## src/rtl/shift_ser_pkg.sv

```systemverilog
// shift_ser_pkg: shared state encoding, width constant and requester index
// type for the shift_ser_ctrl slice.
package shift_ser_pkg;

   localparam int SER_WIDTH = 4;

   typedef enum logic [1:0] {
      ST_IDLE  = 2'd0,
      ST_LOAD  = 2'd1,
      ST_SHIFT = 2'd2
   } state_e;

   typedef logic req_idx_t;

   // Index of the granted requester from a one-hot (or zero) two-bit grant.
   function automatic req_idx_t gnt_to_idx(input logic [1:0] gnt);
      return gnt[1];
   endfunction

endpackage

```

## src/rtl/shift_ser_ctrl_if.sv

```systemverilog
// shift_ser_ctrl_if: word-request side and serial-stream side of the
// shift_ser_ctrl block. The controller uses the slave modport, the word
// producers / serial consumer environment uses the master modport.
interface shift_ser_ctrl_if
   import shift_ser_pkg::*;
#(
   parameter int WIDTH = SER_WIDTH
);

   logic [1:0]       req_valid;
   logic [WIDTH-1:0] req_data0;
   logic [WIDTH-1:0] req_data1;
   logic [1:0]       req_ready;
   logic             ser_valid;
   logic             ser_bit;
   logic             ser_last;
   req_idx_t         ser_src;

   modport slave (
      input  req_valid, req_data0, req_data1,
      output req_ready, ser_valid, ser_bit, ser_last, ser_src
   );

   modport master (
      output req_valid, req_data0, req_data1,
      input  req_ready, ser_valid, ser_bit, ser_last, ser_src
   );

endinterface

```

## src/rtl/shift_ser_ctrl_arb.sv

```systemverilog
// rr_arb2: two-input arbiter for shift_ser_ctrl. Grant is combinational on
// req; the pointer only moves when the caller reports a handshake (advance).
// SHIFT_SER_CTRL_FIXED_PRIO_EN selects fixed priority (requester 0 wins)
// and removes the pointer; the default build is round-robin.
module rr_arb2
   import shift_ser_pkg::*;
(
   input  logic       clk,
   input  logic       reset_n,
   input  logic [1:0] req,
   input  logic       advance,
   output logic [1:0] gnt
);

`ifdef SHIFT_SER_CTRL_FIXED_PRIO_EN

   logic arb_unused_s;
   assign arb_unused_s = &{1'b0, clk, reset_n, advance};

   // Fixed priority grant: requester 0 wins any contention.
   always_comb begin
      if (req[0]) begin
         gnt = 2'b01;
      end else if (req[1]) begin
         gnt = 2'b10;
      end else begin
         gnt = 2'b00;
      end
   end

`else

   req_idx_t ptr_q;
   req_idx_t ptr_d;

   // Pointer register: the requester favoured at the next contention.
   always_ff @(posedge clk or negedge reset_n) begin
      if (!reset_n) begin
         ptr_q <= 1'b0;
      end else begin
         ptr_q <= ptr_d;
      end
   end

   // Grant: a lone requester always wins, contention goes to the pointer.
   always_comb begin
      case (req)
         2'b01:   gnt = 2'b01;
         2'b10:   gnt = 2'b10;
         2'b11:   gnt = ptr_q ? 2'b10 : 2'b01;
         default: gnt = 2'b00;
      endcase
   end

   // Pointer update: after an accepted grant, favour the other requester;
   // a withdrawn request leaves it untouched.
   always_comb begin
      if (advance) begin
         ptr_d = ~gnt_to_idx(gnt);
      end else begin
         ptr_d = ptr_q;
      end
   end

`endif

endmodule

```

## src/rtl/shift_ser_ctrl.sv

```systemverilog
// shift_ser_ctrl: shares one WIDTH-bit MSB-first shift register between two
// word producers. Arbitrates a word, pulses sr_load for one cycle, then frames
// the shifted MSB as a serial stream with valid/last/source markers.
// Build option SHIFT_SER_CTRL_FIXED_PRIO_EN (inside rr_arb2) swaps the
// round-robin arbiter for fixed priority; everything else is unchanged.
module shift_ser_ctrl
   import shift_ser_pkg::*;
#(
   parameter int WIDTH = SER_WIDTH,
   parameter int CNT_W = $clog2(WIDTH)
)(
   input  logic             clk,
   input  logic             reset_n,
   shift_ser_ctrl_if.slave  bus,
   output logic             sr_load,
   output logic [WIDTH-1:0] sr_data,
   input  logic [WIDTH-1:0] sr_q,
   output logic             busy
);

   state_e           state_q, state_d;
   logic [CNT_W-1:0] cnt_q, cnt_d;
   logic [WIDTH-1:0] hold_q, hold_d;
   req_idx_t         src_q, src_d;
   logic             load_q, load_d;
   logic             valid_q, valid_d;
   logic             last_q, last_d;
   logic             busy_q, busy_d;

   logic [1:0]       gnt_s;
   logic [1:0]       ready_s;
   logic             open_s;
   logic             hs_s;
   logic             cnt_last_s;
   logic [WIDTH-1:0] word_s;
   logic             sr_unused_s;

   // Only the MSB of the shift register feeds the serial stream.
   assign sr_unused_s = &{1'b0, sr_q[WIDTH-2:0]};

   // Accept window: idle, or the final shift cycle so words can run
   // back-to-back with a single LOAD bubble. Forced shut during reset.
   assign cnt_last_s = (cnt_q == CNT_W'(WIDTH-1));
   assign open_s     = reset_n & ((state_q == ST_IDLE) |
                                  ((state_q == ST_SHIFT) & cnt_last_s));
   assign ready_s    = open_s ? gnt_s : 2'b00;
   assign hs_s       = |(bus.req_valid & ready_s);
   assign word_s     = ready_s[1] ? bus.req_data1 : bus.req_data0;

   rr_arb2 u_arb (
      .clk     (clk),
      .reset_n (reset_n),
      .req     (bus.req_valid),
      .advance (hs_s),
      .gnt     (gnt_s)
   );

   // FSM state register.
   always_ff @(posedge clk or negedge reset_n) begin
      if (!reset_n) begin
         state_q <= ST_IDLE;
      end else begin
         state_q <= state_d;
      end
   end

   // FSM next state: IDLE -> LOAD on accept, LOAD -> SHIFT, SHIFT runs
   // WIDTH cycles and then reloads on a fresh accept or returns to IDLE.
   always_comb begin
      case (state_q)
         ST_IDLE:  state_d = hs_s ? ST_LOAD : ST_IDLE;
         ST_LOAD:  state_d = ST_SHIFT;
         ST_SHIFT: begin
            if (cnt_last_s) begin
               state_d = hs_s ? ST_LOAD : ST_IDLE;
            end else begin
               state_d = ST_SHIFT;
            end
         end
         default:  state_d = ST_IDLE;
      endcase
   end

   // Datapath next values: hold word and owner on accept, count the shifts.
   always_comb begin
      if (hs_s) begin
         hold_d = word_s;
         src_d  = gnt_to_idx(ready_s);
      end else begin
         hold_d = hold_q;
         src_d  = src_q;
      end
      case (state_q)
         ST_LOAD:  cnt_d = '0;
         ST_SHIFT: cnt_d = cnt_q + CNT_W'(1);
         default:  cnt_d = cnt_q;
      endcase
   end

   // FSM output decode, computed from the next state so flags are registered.
   always_comb begin
      load_d  = (state_d == ST_LOAD);
      valid_d = (state_d == ST_SHIFT);
      last_d  = (state_d == ST_SHIFT) && (cnt_d == CNT_W'(WIDTH-1));
      busy_d  = (state_d != ST_IDLE);
   end

   // Datapath and output flag registers; all clear on reset.
   always_ff @(posedge clk or negedge reset_n) begin
      if (!reset_n) begin
         cnt_q   <= '0;
         hold_q  <= '0;
         src_q   <= 1'b0;
         load_q  <= 1'b0;
         valid_q <= 1'b0;
         last_q  <= 1'b0;
         busy_q  <= 1'b0;
      end else begin
         cnt_q   <= cnt_d;
         hold_q  <= hold_d;
         src_q   <= src_d;
         load_q  <= load_d;
         valid_q <= valid_d;
         last_q  <= last_d;
         busy_q  <= busy_d;
      end
   end

   assign bus.req_ready = ready_s;
   assign bus.ser_valid = valid_q;
   assign bus.ser_bit   = valid_q & sr_q[WIDTH-1];
   assign bus.ser_last  = last_q;
   assign bus.ser_src   = src_q;
   assign sr_load       = load_q;
   assign sr_data       = hold_q;
   assign busy          = busy_q;

endmodule

```

## src/flat_wrapper.sv

```systemverilog
// flat-port wrapper written by rule: the top's interface ports become plain ports
module shift_ser_ctrl_flat import shift_ser_pkg::*;
#(
   parameter int WIDTH = SER_WIDTH,
   parameter int CNT_W = $clog2(WIDTH)
)
  (clk, reset_n, sr_load, sr_data, sr_q, busy, bus_req_valid, bus_req_data0, bus_req_data1, bus_req_ready, bus_ser_valid, bus_ser_bit, bus_ser_last, bus_ser_src);
  shift_ser_ctrl_if #(.WIDTH(WIDTH)) bus_i ();
  input  logic clk;
  input  logic reset_n;
  output logic sr_load;
  output logic [WIDTH-1:0] sr_data;
  input  logic [WIDTH-1:0] sr_q;
  output logic busy;
  input wire logic [$bits(bus_i.req_valid)-1:0] bus_req_valid;
  input wire logic [$bits(bus_i.req_data0)-1:0] bus_req_data0;
  input wire logic [$bits(bus_i.req_data1)-1:0] bus_req_data1;
  output wire logic [$bits(bus_i.req_ready)-1:0] bus_req_ready;
  output wire logic [$bits(bus_i.ser_valid)-1:0] bus_ser_valid;
  output wire logic [$bits(bus_i.ser_bit)-1:0] bus_ser_bit;
  output wire logic [$bits(bus_i.ser_last)-1:0] bus_ser_last;
  output wire logic [$bits(bus_i.ser_src)-1:0] bus_ser_src;
  assign bus_i.req_valid = bus_req_valid;
  assign bus_i.req_data0 = bus_req_data0;
  assign bus_i.req_data1 = bus_req_data1;
  assign bus_req_ready = bus_i.req_ready;
  assign bus_ser_valid = bus_i.ser_valid;
  assign bus_ser_bit = bus_i.ser_bit;
  assign bus_ser_last = bus_i.ser_last;
  assign bus_ser_src = bus_i.ser_src;
  shift_ser_ctrl #(.WIDTH(WIDTH), .CNT_W(CNT_W)) u_core (.clk(clk), .reset_n(reset_n), .bus(bus_i), .sr_load(sr_load), .sr_data(sr_data), .sr_q(sr_q), .busy(busy));
endmodule
```

## config.mk

```make
export PLATFORM = asap7
export DESIGN_NAME = shift_ser_ctrl_flat
export DESIGN_NICKNAME = d
export VERILOG_FILES = /design/src/rtl/shift_ser_pkg.sv /design/src/rtl/shift_ser_ctrl_if.sv /design/src/rtl/shift_ser_ctrl_arb.sv /design/src/rtl/shift_ser_ctrl.sv /design/src/flat_wrapper.sv
export SDC_FILE = /design/constraint.sdc
export NUM_CORES = 1
export LEC_CHECK = 0
export BUFFER_PORTS_ARGS = -buffer_cell BUFx3_ASAP7_75t_R
export CORE_MARGIN = 1
export CORE_UTILIZATION = 43
export CORNER = BC
export CTS_CLUSTER_DIAMETER = 40
export DETAILED_ROUTE_END_ITERATION = 8
export GPL_ROUTABILITY_DRIVEN = 0
export GPL_TIMING_DRIVEN = 1
export PLACE_DENSITY = 0.84
export SYNTH_ARGS = -nofsm -noshare
export SYNTH_HDL_FRONTEND = slang
export SYNTH_SLANG_ARGS = --single-unit
```

## constraint.sdc

```tcl
# times in ps, capacitances in fF
create_clock -name clk -period 157 [get_ports clk]
set_clock_uncertainty 15 [all_clocks]
set_input_delay 7.85 -clock clk [delete_from_list [all_inputs] [get_ports clk]]
set_output_delay 7.85 -clock clk [all_outputs]
set_load 1 [all_outputs]
```

Word level (Yosys, flattened, before mapping)
Index checks and enable logic that the tools add are counted.
{"block": "op_classes", "bitwise_logic": 6, "n_mux": 8, "n_eq_ne": 9, "add_sub_neg": 1, "reduce_logical": 4}
{"operator": "2-bit equality test, second input constant", "n": 6}
{"operator": "2-bit case mux with 3 select lines", "n": 2}
{"operator": "2-bit by 1-bit equality test with 1-bit output, second input constant", "n": 3}
{"operator": "2-bit 2-to-1 mux", "n": 3}
{"operator": "4-bit 2-to-1 mux", "n": 1}
{"operator": "2-bit case mux with 2 select lines", "n": 1}
{"operator": "1-bit AND", "n": 3}
{"operator": "2-bit by 1-bit adder with 2-bit output, second input constant", "n": 1}
{"operator": "2-bit AND", "n": 1}
{"operator": "2-bit zero test", "n": 1}
{"operator": "2-bit nonzero test", "n": 1}
{"operator": "2-bit OR reduction", "n": 1}
{"operator": "1-bit logical AND", "n": 1}
{"operator": "1-bit 2-to-1 mux", "n": 1}
{"operator": "1-bit inverter", "n": 1}
{"operator": "1-bit OR", "n": 1}
{"block": "word_totals", "input_bits": 16, "elab_cells": 37, "out_inout_bits": 12, "reg_bits": 14}

Logic depth before layout (Yosys ltp)
{"block": "depth", "word_depth": 12, "mapped_depth": 6, "ltp_nobuf": 5}

Hierarchy
From an unflattened synthesis, not the netlist that was laid out.
{"block": "unflattened", "cells_unflattened": 73, "hier_area_um2": 10.235}
{"module": "shift_ser_ctrl", "cells_per_inst": 64, "seq_area_each_um2": 4.170, "n_inst": 1, "area_per_inst_um2": 9.040}
{"module": "rr_arb2", "cells_per_inst": 9, "seq_area_each_um2": 0.379, "n_inst": 1, "area_per_inst_um2": 1.196}

Least setup slack after synthesis
No wires, ideal clock.
{"block": "synth_timing", "path_type": "register to register", "from": "register u_core.cnt_q[0]", "to": "register u_core.busy_q, in the netlist u_core.busy", "path_buffers": 1, "synth_period_minus_slack_ps": 180.9, "setup_slack_ps": -23.9, "path_stages_with_launch": 7, "required_ps": 127.4, "setup_time_ps": 14.6, "arrival_ps": 151.4, "cell_sequence": "DFFASRHQNx1 > NOR2x2 > OA211x2 > BUFx6f > OAI21x1 > INVx4 > OR2x6"}
{"block": "synth_via", "elab_chain_len": 11}
{"item": "start: declaration", "line_no": "shift_ser_ctrl.sv:22", "text": "logic [CNT_W-1:0] cnt_q, cnt_d;"}
{"item": "start signal: assignment", "line_no": "shift_ser_ctrl.sv:119", "text": "cnt_q <= cnt_d;"}
{"item": "2-bit equality test *", "line_no": "shift_ser_ctrl.sv:43", "text": "assign cnt_last_s = (cnt_q == CNT_W'(WIDTH-1));"}
{"item": "1-bit AND *", "line_no": "shift_ser_ctrl.sv:45", "text": "((state_q == ST_SHIFT) & cnt_last_s));"}
{"item": "1-bit OR *", "line_no": "shift_ser_ctrl.sv:44", "text": "assign open_s = reset_n & ((state_q == ST_IDLE) |"}
{"item": "1-bit AND *", "line_no": "shift_ser_ctrl.sv:44"}
{"item": "2-bit 2-to-1 mux *", "line_no": "shift_ser_ctrl.sv:46", "text": "assign ready_s = open_s ? gnt_s : 2'b00;"}
{"item": "2-bit AND *", "line_no": "shift_ser_ctrl.sv:47", "text": "assign hs_s = |(bus.req_valid & ready_s);"}
{"item": "2-bit OR reduction *", "line_no": "shift_ser_ctrl.sv:47"}
{"item": "via u_core.hs_s", "line_no": "shift_ser_ctrl.sv:33", "text": "logic hs_s;"}
{"item": "1-bit 2-to-1 mux *", "line_no": "shift_ser_ctrl.sv:71, shift_ser_ctrl.sv:75"}
{"item": "2-bit 2-to-1 mux", "line_no": "shift_ser_ctrl.sv:74", "text": "if (cnt_last_s) begin"}
{"item": "2-bit case mux with 3 select lines *", "line_no": "shift_ser_ctrl.sv:70", "text": "case (state_q)"}
{"item": "2-bit nonzero test *", "line_no": "shift_ser_ctrl.sv:105", "text": "busy_d = (state_d != ST_IDLE);"}
{"item": "via u_core.busy_d", "line_no": "shift_ser_ctrl.sv:28", "text": "logic busy_q, busy_d;"}
{"item": "end signal: assignment", "line_no": "shift_ser_ctrl.sv:125", "text": "busy_q <= busy_d;"}
{"item": "end: declaration", "line_no": "shift_ser_ctrl.sv:28"}
Mark *: on every way through the listed nets, which the timed path passes. The rest lies on a longest branch.
A chain may end at the register's enable or synchronous reset.

Final worst setup path
{"block": "layout_timing", "from": "register u_core.cnt_q[1]", "to": "output port bus_req_ready[1]"}
{"block": "layout_via", "elab_chain_len": 5}
{"item": "2-bit equality test", "line_no": "shift_ser_ctrl.sv:43"}
{"item": "1-bit AND", "line_no": "shift_ser_ctrl.sv:45"}
{"item": "1-bit OR", "line_no": "shift_ser_ctrl.sv:44"}
{"item": "1-bit AND", "line_no": "shift_ser_ctrl.sv:44"}
{"item": "2-bit 2-to-1 mux", "line_no": "shift_ser_ctrl.sv:46"}
{"item": "end: declaration", "line_no": "flat_wrapper.sv:18", "text": "output wire logic [$bits(bus_i.req_ready)-1:0] bus_req_ready;"}
Every way passes these cells.

==> out/metrics.csv <==
metric;value;unit
crit_slowest_cell;DFFASRHQNx1;
finalHoldWorstSlack;0.169;ps
crit_chain;NOR2x2, OA211x2, BUFx6f, AND2x2, BUFx3;
cp.depth;5;
min_period;185;ps
grt_max_degree;13;
endpoint_kind;output port;
critPathCapture;bus_req_ready[1];
crit_buf_inv;2;
layout_setup_ws;-27.7;ps
yosysTopAreaCell;DFFASRHQNx1;
violations;setup timing;
dp.final_hpwl;163;µm
die_y;6.67;µm
relSlewSlack;0.824;
grt.total_usage;0.0688;
firstDrtPassIters;2;
critical_path_class;reg -> out;
crit_required;134;ps
max_freq;5410;MHz
grt_pass1_wl;365;µm
detail_route.drc_violations;0;
initial_core_util;0.472;
clk_pin_slew_worst_paths;17;ps
numPortBuffers;24;
hold_class;in -> reg;
fin_util;0.788;
core;19.8;µm²
tightest_slew;56.4;ps
top_level_ports;28;
num_vias;869;
num_antenna_cells;0;
dieWidth;6.67;µm
viasPerCell;5.17;
final_nets;153;
ant_nets;0;
ys_warn_count;1;
ys_ff_latch;12;
fin_crit_sh;1.18;
max_stage_delay;50;ps
synth_area;9.36;µm²
p_per_area;45500;nW/µm²
reg2reg_depth;6;
cts.sinks;12;
crit_start;u_core.cnt_q[1];
yosys.area.top_type_share;0.486;
cpLargestDelayFamily;flip-flops;
post-place-ws;-10.0;ps
arrival;162;ps
maxCapViolations;0;
drtIter0Drc;17;
synth.area.top_cells;DFFASRHQNx1 (49%), INVx1 (9.8%), AOI22x1 (7.8%), AO32x1 (5.0%), OAI21x1 (3.7%);
fin_tns_setup;-134;ps
syn_inst;68;
peakVddDrop;13.8;mV
syn_area_per_cell;0.138;µm²
worst-path-max-fanout;4;
power_leakage;8.21;nW
die_area;44.4;µm²
first_global_vias;840;
cts_buffers;3;
cts_max_level;1;
cts_buffer_depth;2;
overflow;0;
r2r_start;u_core.cnt_q[0];
yosysUniqueCellTypes;21;
r2r_end;u_core.busy;
synth-seq-area-share;0.486;
syn_to_final_growth;66.8;%
p_total;711;µW
cts_root_buffer;BUFx2;
setup_viol;8;
clock_latency;30;ps
drive_gt1_frac;0.522;
slew_violations;0;
rsz0062_at_grt;true;
start_kind;flip-flop;
wl;239;µm
hold_violations;0;
cts_tree;built;
r2r_setup_slack;-18;ps
num_rows;16;
status;finished with violations;
post_drt_wl_per_cell;1.42;µm
## cell families (layout without fill, tap and decap cells)
| group | count (synthesis) | in the layout | share of synthesized area |
|---|---|---|---|
| other | 1 | 12 | 0.00467 |
| AO/OA/AOI/OAI | 18 | 18 | 0.229 |
| buffers and inverters | 24 | 81 | 0.131 |
| AND/OR/NAND/NOR | 12 | 12 | 0.132 |
| XOR/XNOR | 1 | 1 | 0.0171 |
| flip-flops | 12 | 12 | 0.486 |
## cell usage in the layout (no fill, tap or decap)
cell and count:
OR2x6 1, OR3x1 1, OAI21x1 3, BUFx3 37, INVx1 20, BUFx2 20, OA21x2 1, TIEHIx1 12
NAND2x1 2, BUFx8 1, BUFx6f 1, AOI22x1 5, INVx4 2, AO32x1 4, NOR2x1 1, OA211x2 2
DFFASRHQNx1 12, NOR2x2 1, XOR2x2 1, AND3x1 2, OR3x4 1, AO21x1 3, AND2x2 3
## repair_timing
item	in CTS	in global routing
pin swaps	5	1
hold buffers	15	2
setup endpoints to repair	11	11
resized for setup	2	2
hold endpoints to repair	19	2
setup buffers	4	3
## how the worst min path moves through the flow
stage	from	slack, ps	endpoint	depth (start not counted)
2_1_floorplan	reset_n	-24	u_core.bus.ser_last	0
3_3_place_gp	reset_n	9	u_core.cnt_q[1]	2
3_5_place_dp	reset_n	9	u_core.cnt_q[1]	2
4_1_cts	bus_req_data1[1]	0.06	u_core.sr_data[1]	5
5_1_grt	bus_req_data1[2]	0.5	u_core.sr_data[2]	5
6_report	bus_req_data1[0]	0.2	u_core.sr_data[0]	5
## state kept, by name (all words and copies together) (netlist names)
register             count
u_core.bus.ser_last      1
u_core.state_q           1
u_core.bus.ser_src       1
u_core.sr_load           1
u_core.busy              1
u_core.u_arb.ptr_q       1
u_core.sr_data           4
u_core.cnt_q             2
## layout make-up
| type | count | area [µm²] |
|---|---|---|
| repair buffers | 55 | 4.62 |
| flip-flops and latches | 12 | 4.55 |
| fillers | 92 | 4.21 |
| multi-input cells | 31 | 3.54 |
| inverters | 22 | 1.05 |
| well taps | 32 | 0.933 |
| tie cells | 12 | 0.525 |
| clock buffers | 4 | 0.394 |
## worst min-delay path, delay by kind of cell
kind            cells  cell delay (ps)
buf+inv             3               26
compound gates      2               24
## power breakdown
group | internal [mW] | switching (mW)
sequential | 0.186 | 0.0366
clock | 0.0541 | 0.0389
combinational | 0.227 | 0.169
## per-stage QoR
step / std cells / area [µm²]
after floorplan: 79 / 9.84
after global placement: 142 / 13.5
after detailed placement: 142 / 13.5
after CTS: 165 / 15.4
after global routing: 168 / 15.6
final: 168 / 15.6
## per-layer routing
| layer | wire, µm | vias up | global-route usage |
|---|---|---|---|
| M2 | 64 | 446 | 0.121 |
| M5 | 22 | 0 | 0.0427 |
| M6 | 0 | 0 | 0 |
| M7 | 0 | - | 0 |
| M1 | - | 339 | - |
| M3 | 126 | 65 | 0.151 |
| M4 | 26 | 19 | 0.0223 |
## cells in the mapped netlist, drive strengths merged
| cell | instances |
|---|---|
| AND2 | 3 |
| AND3 | 2 |
| AO21 | 3 |
| AO32 | 4 |
| AOI22 | 5 |
| BUF | 2 |
| DFFASRHQN | 12 |
| INV | 22 |
| NAND2 | 2 |
| NOR2 | 2 |
| OA21 | 1 |
| OA211 | 2 |
| OAI21 | 3 |
| OR2 | 1 |
| OR3 | 2 |
| TIEHI | 1 |
| XOR2 | 1 |
Power figures use the tool's default switching activity.
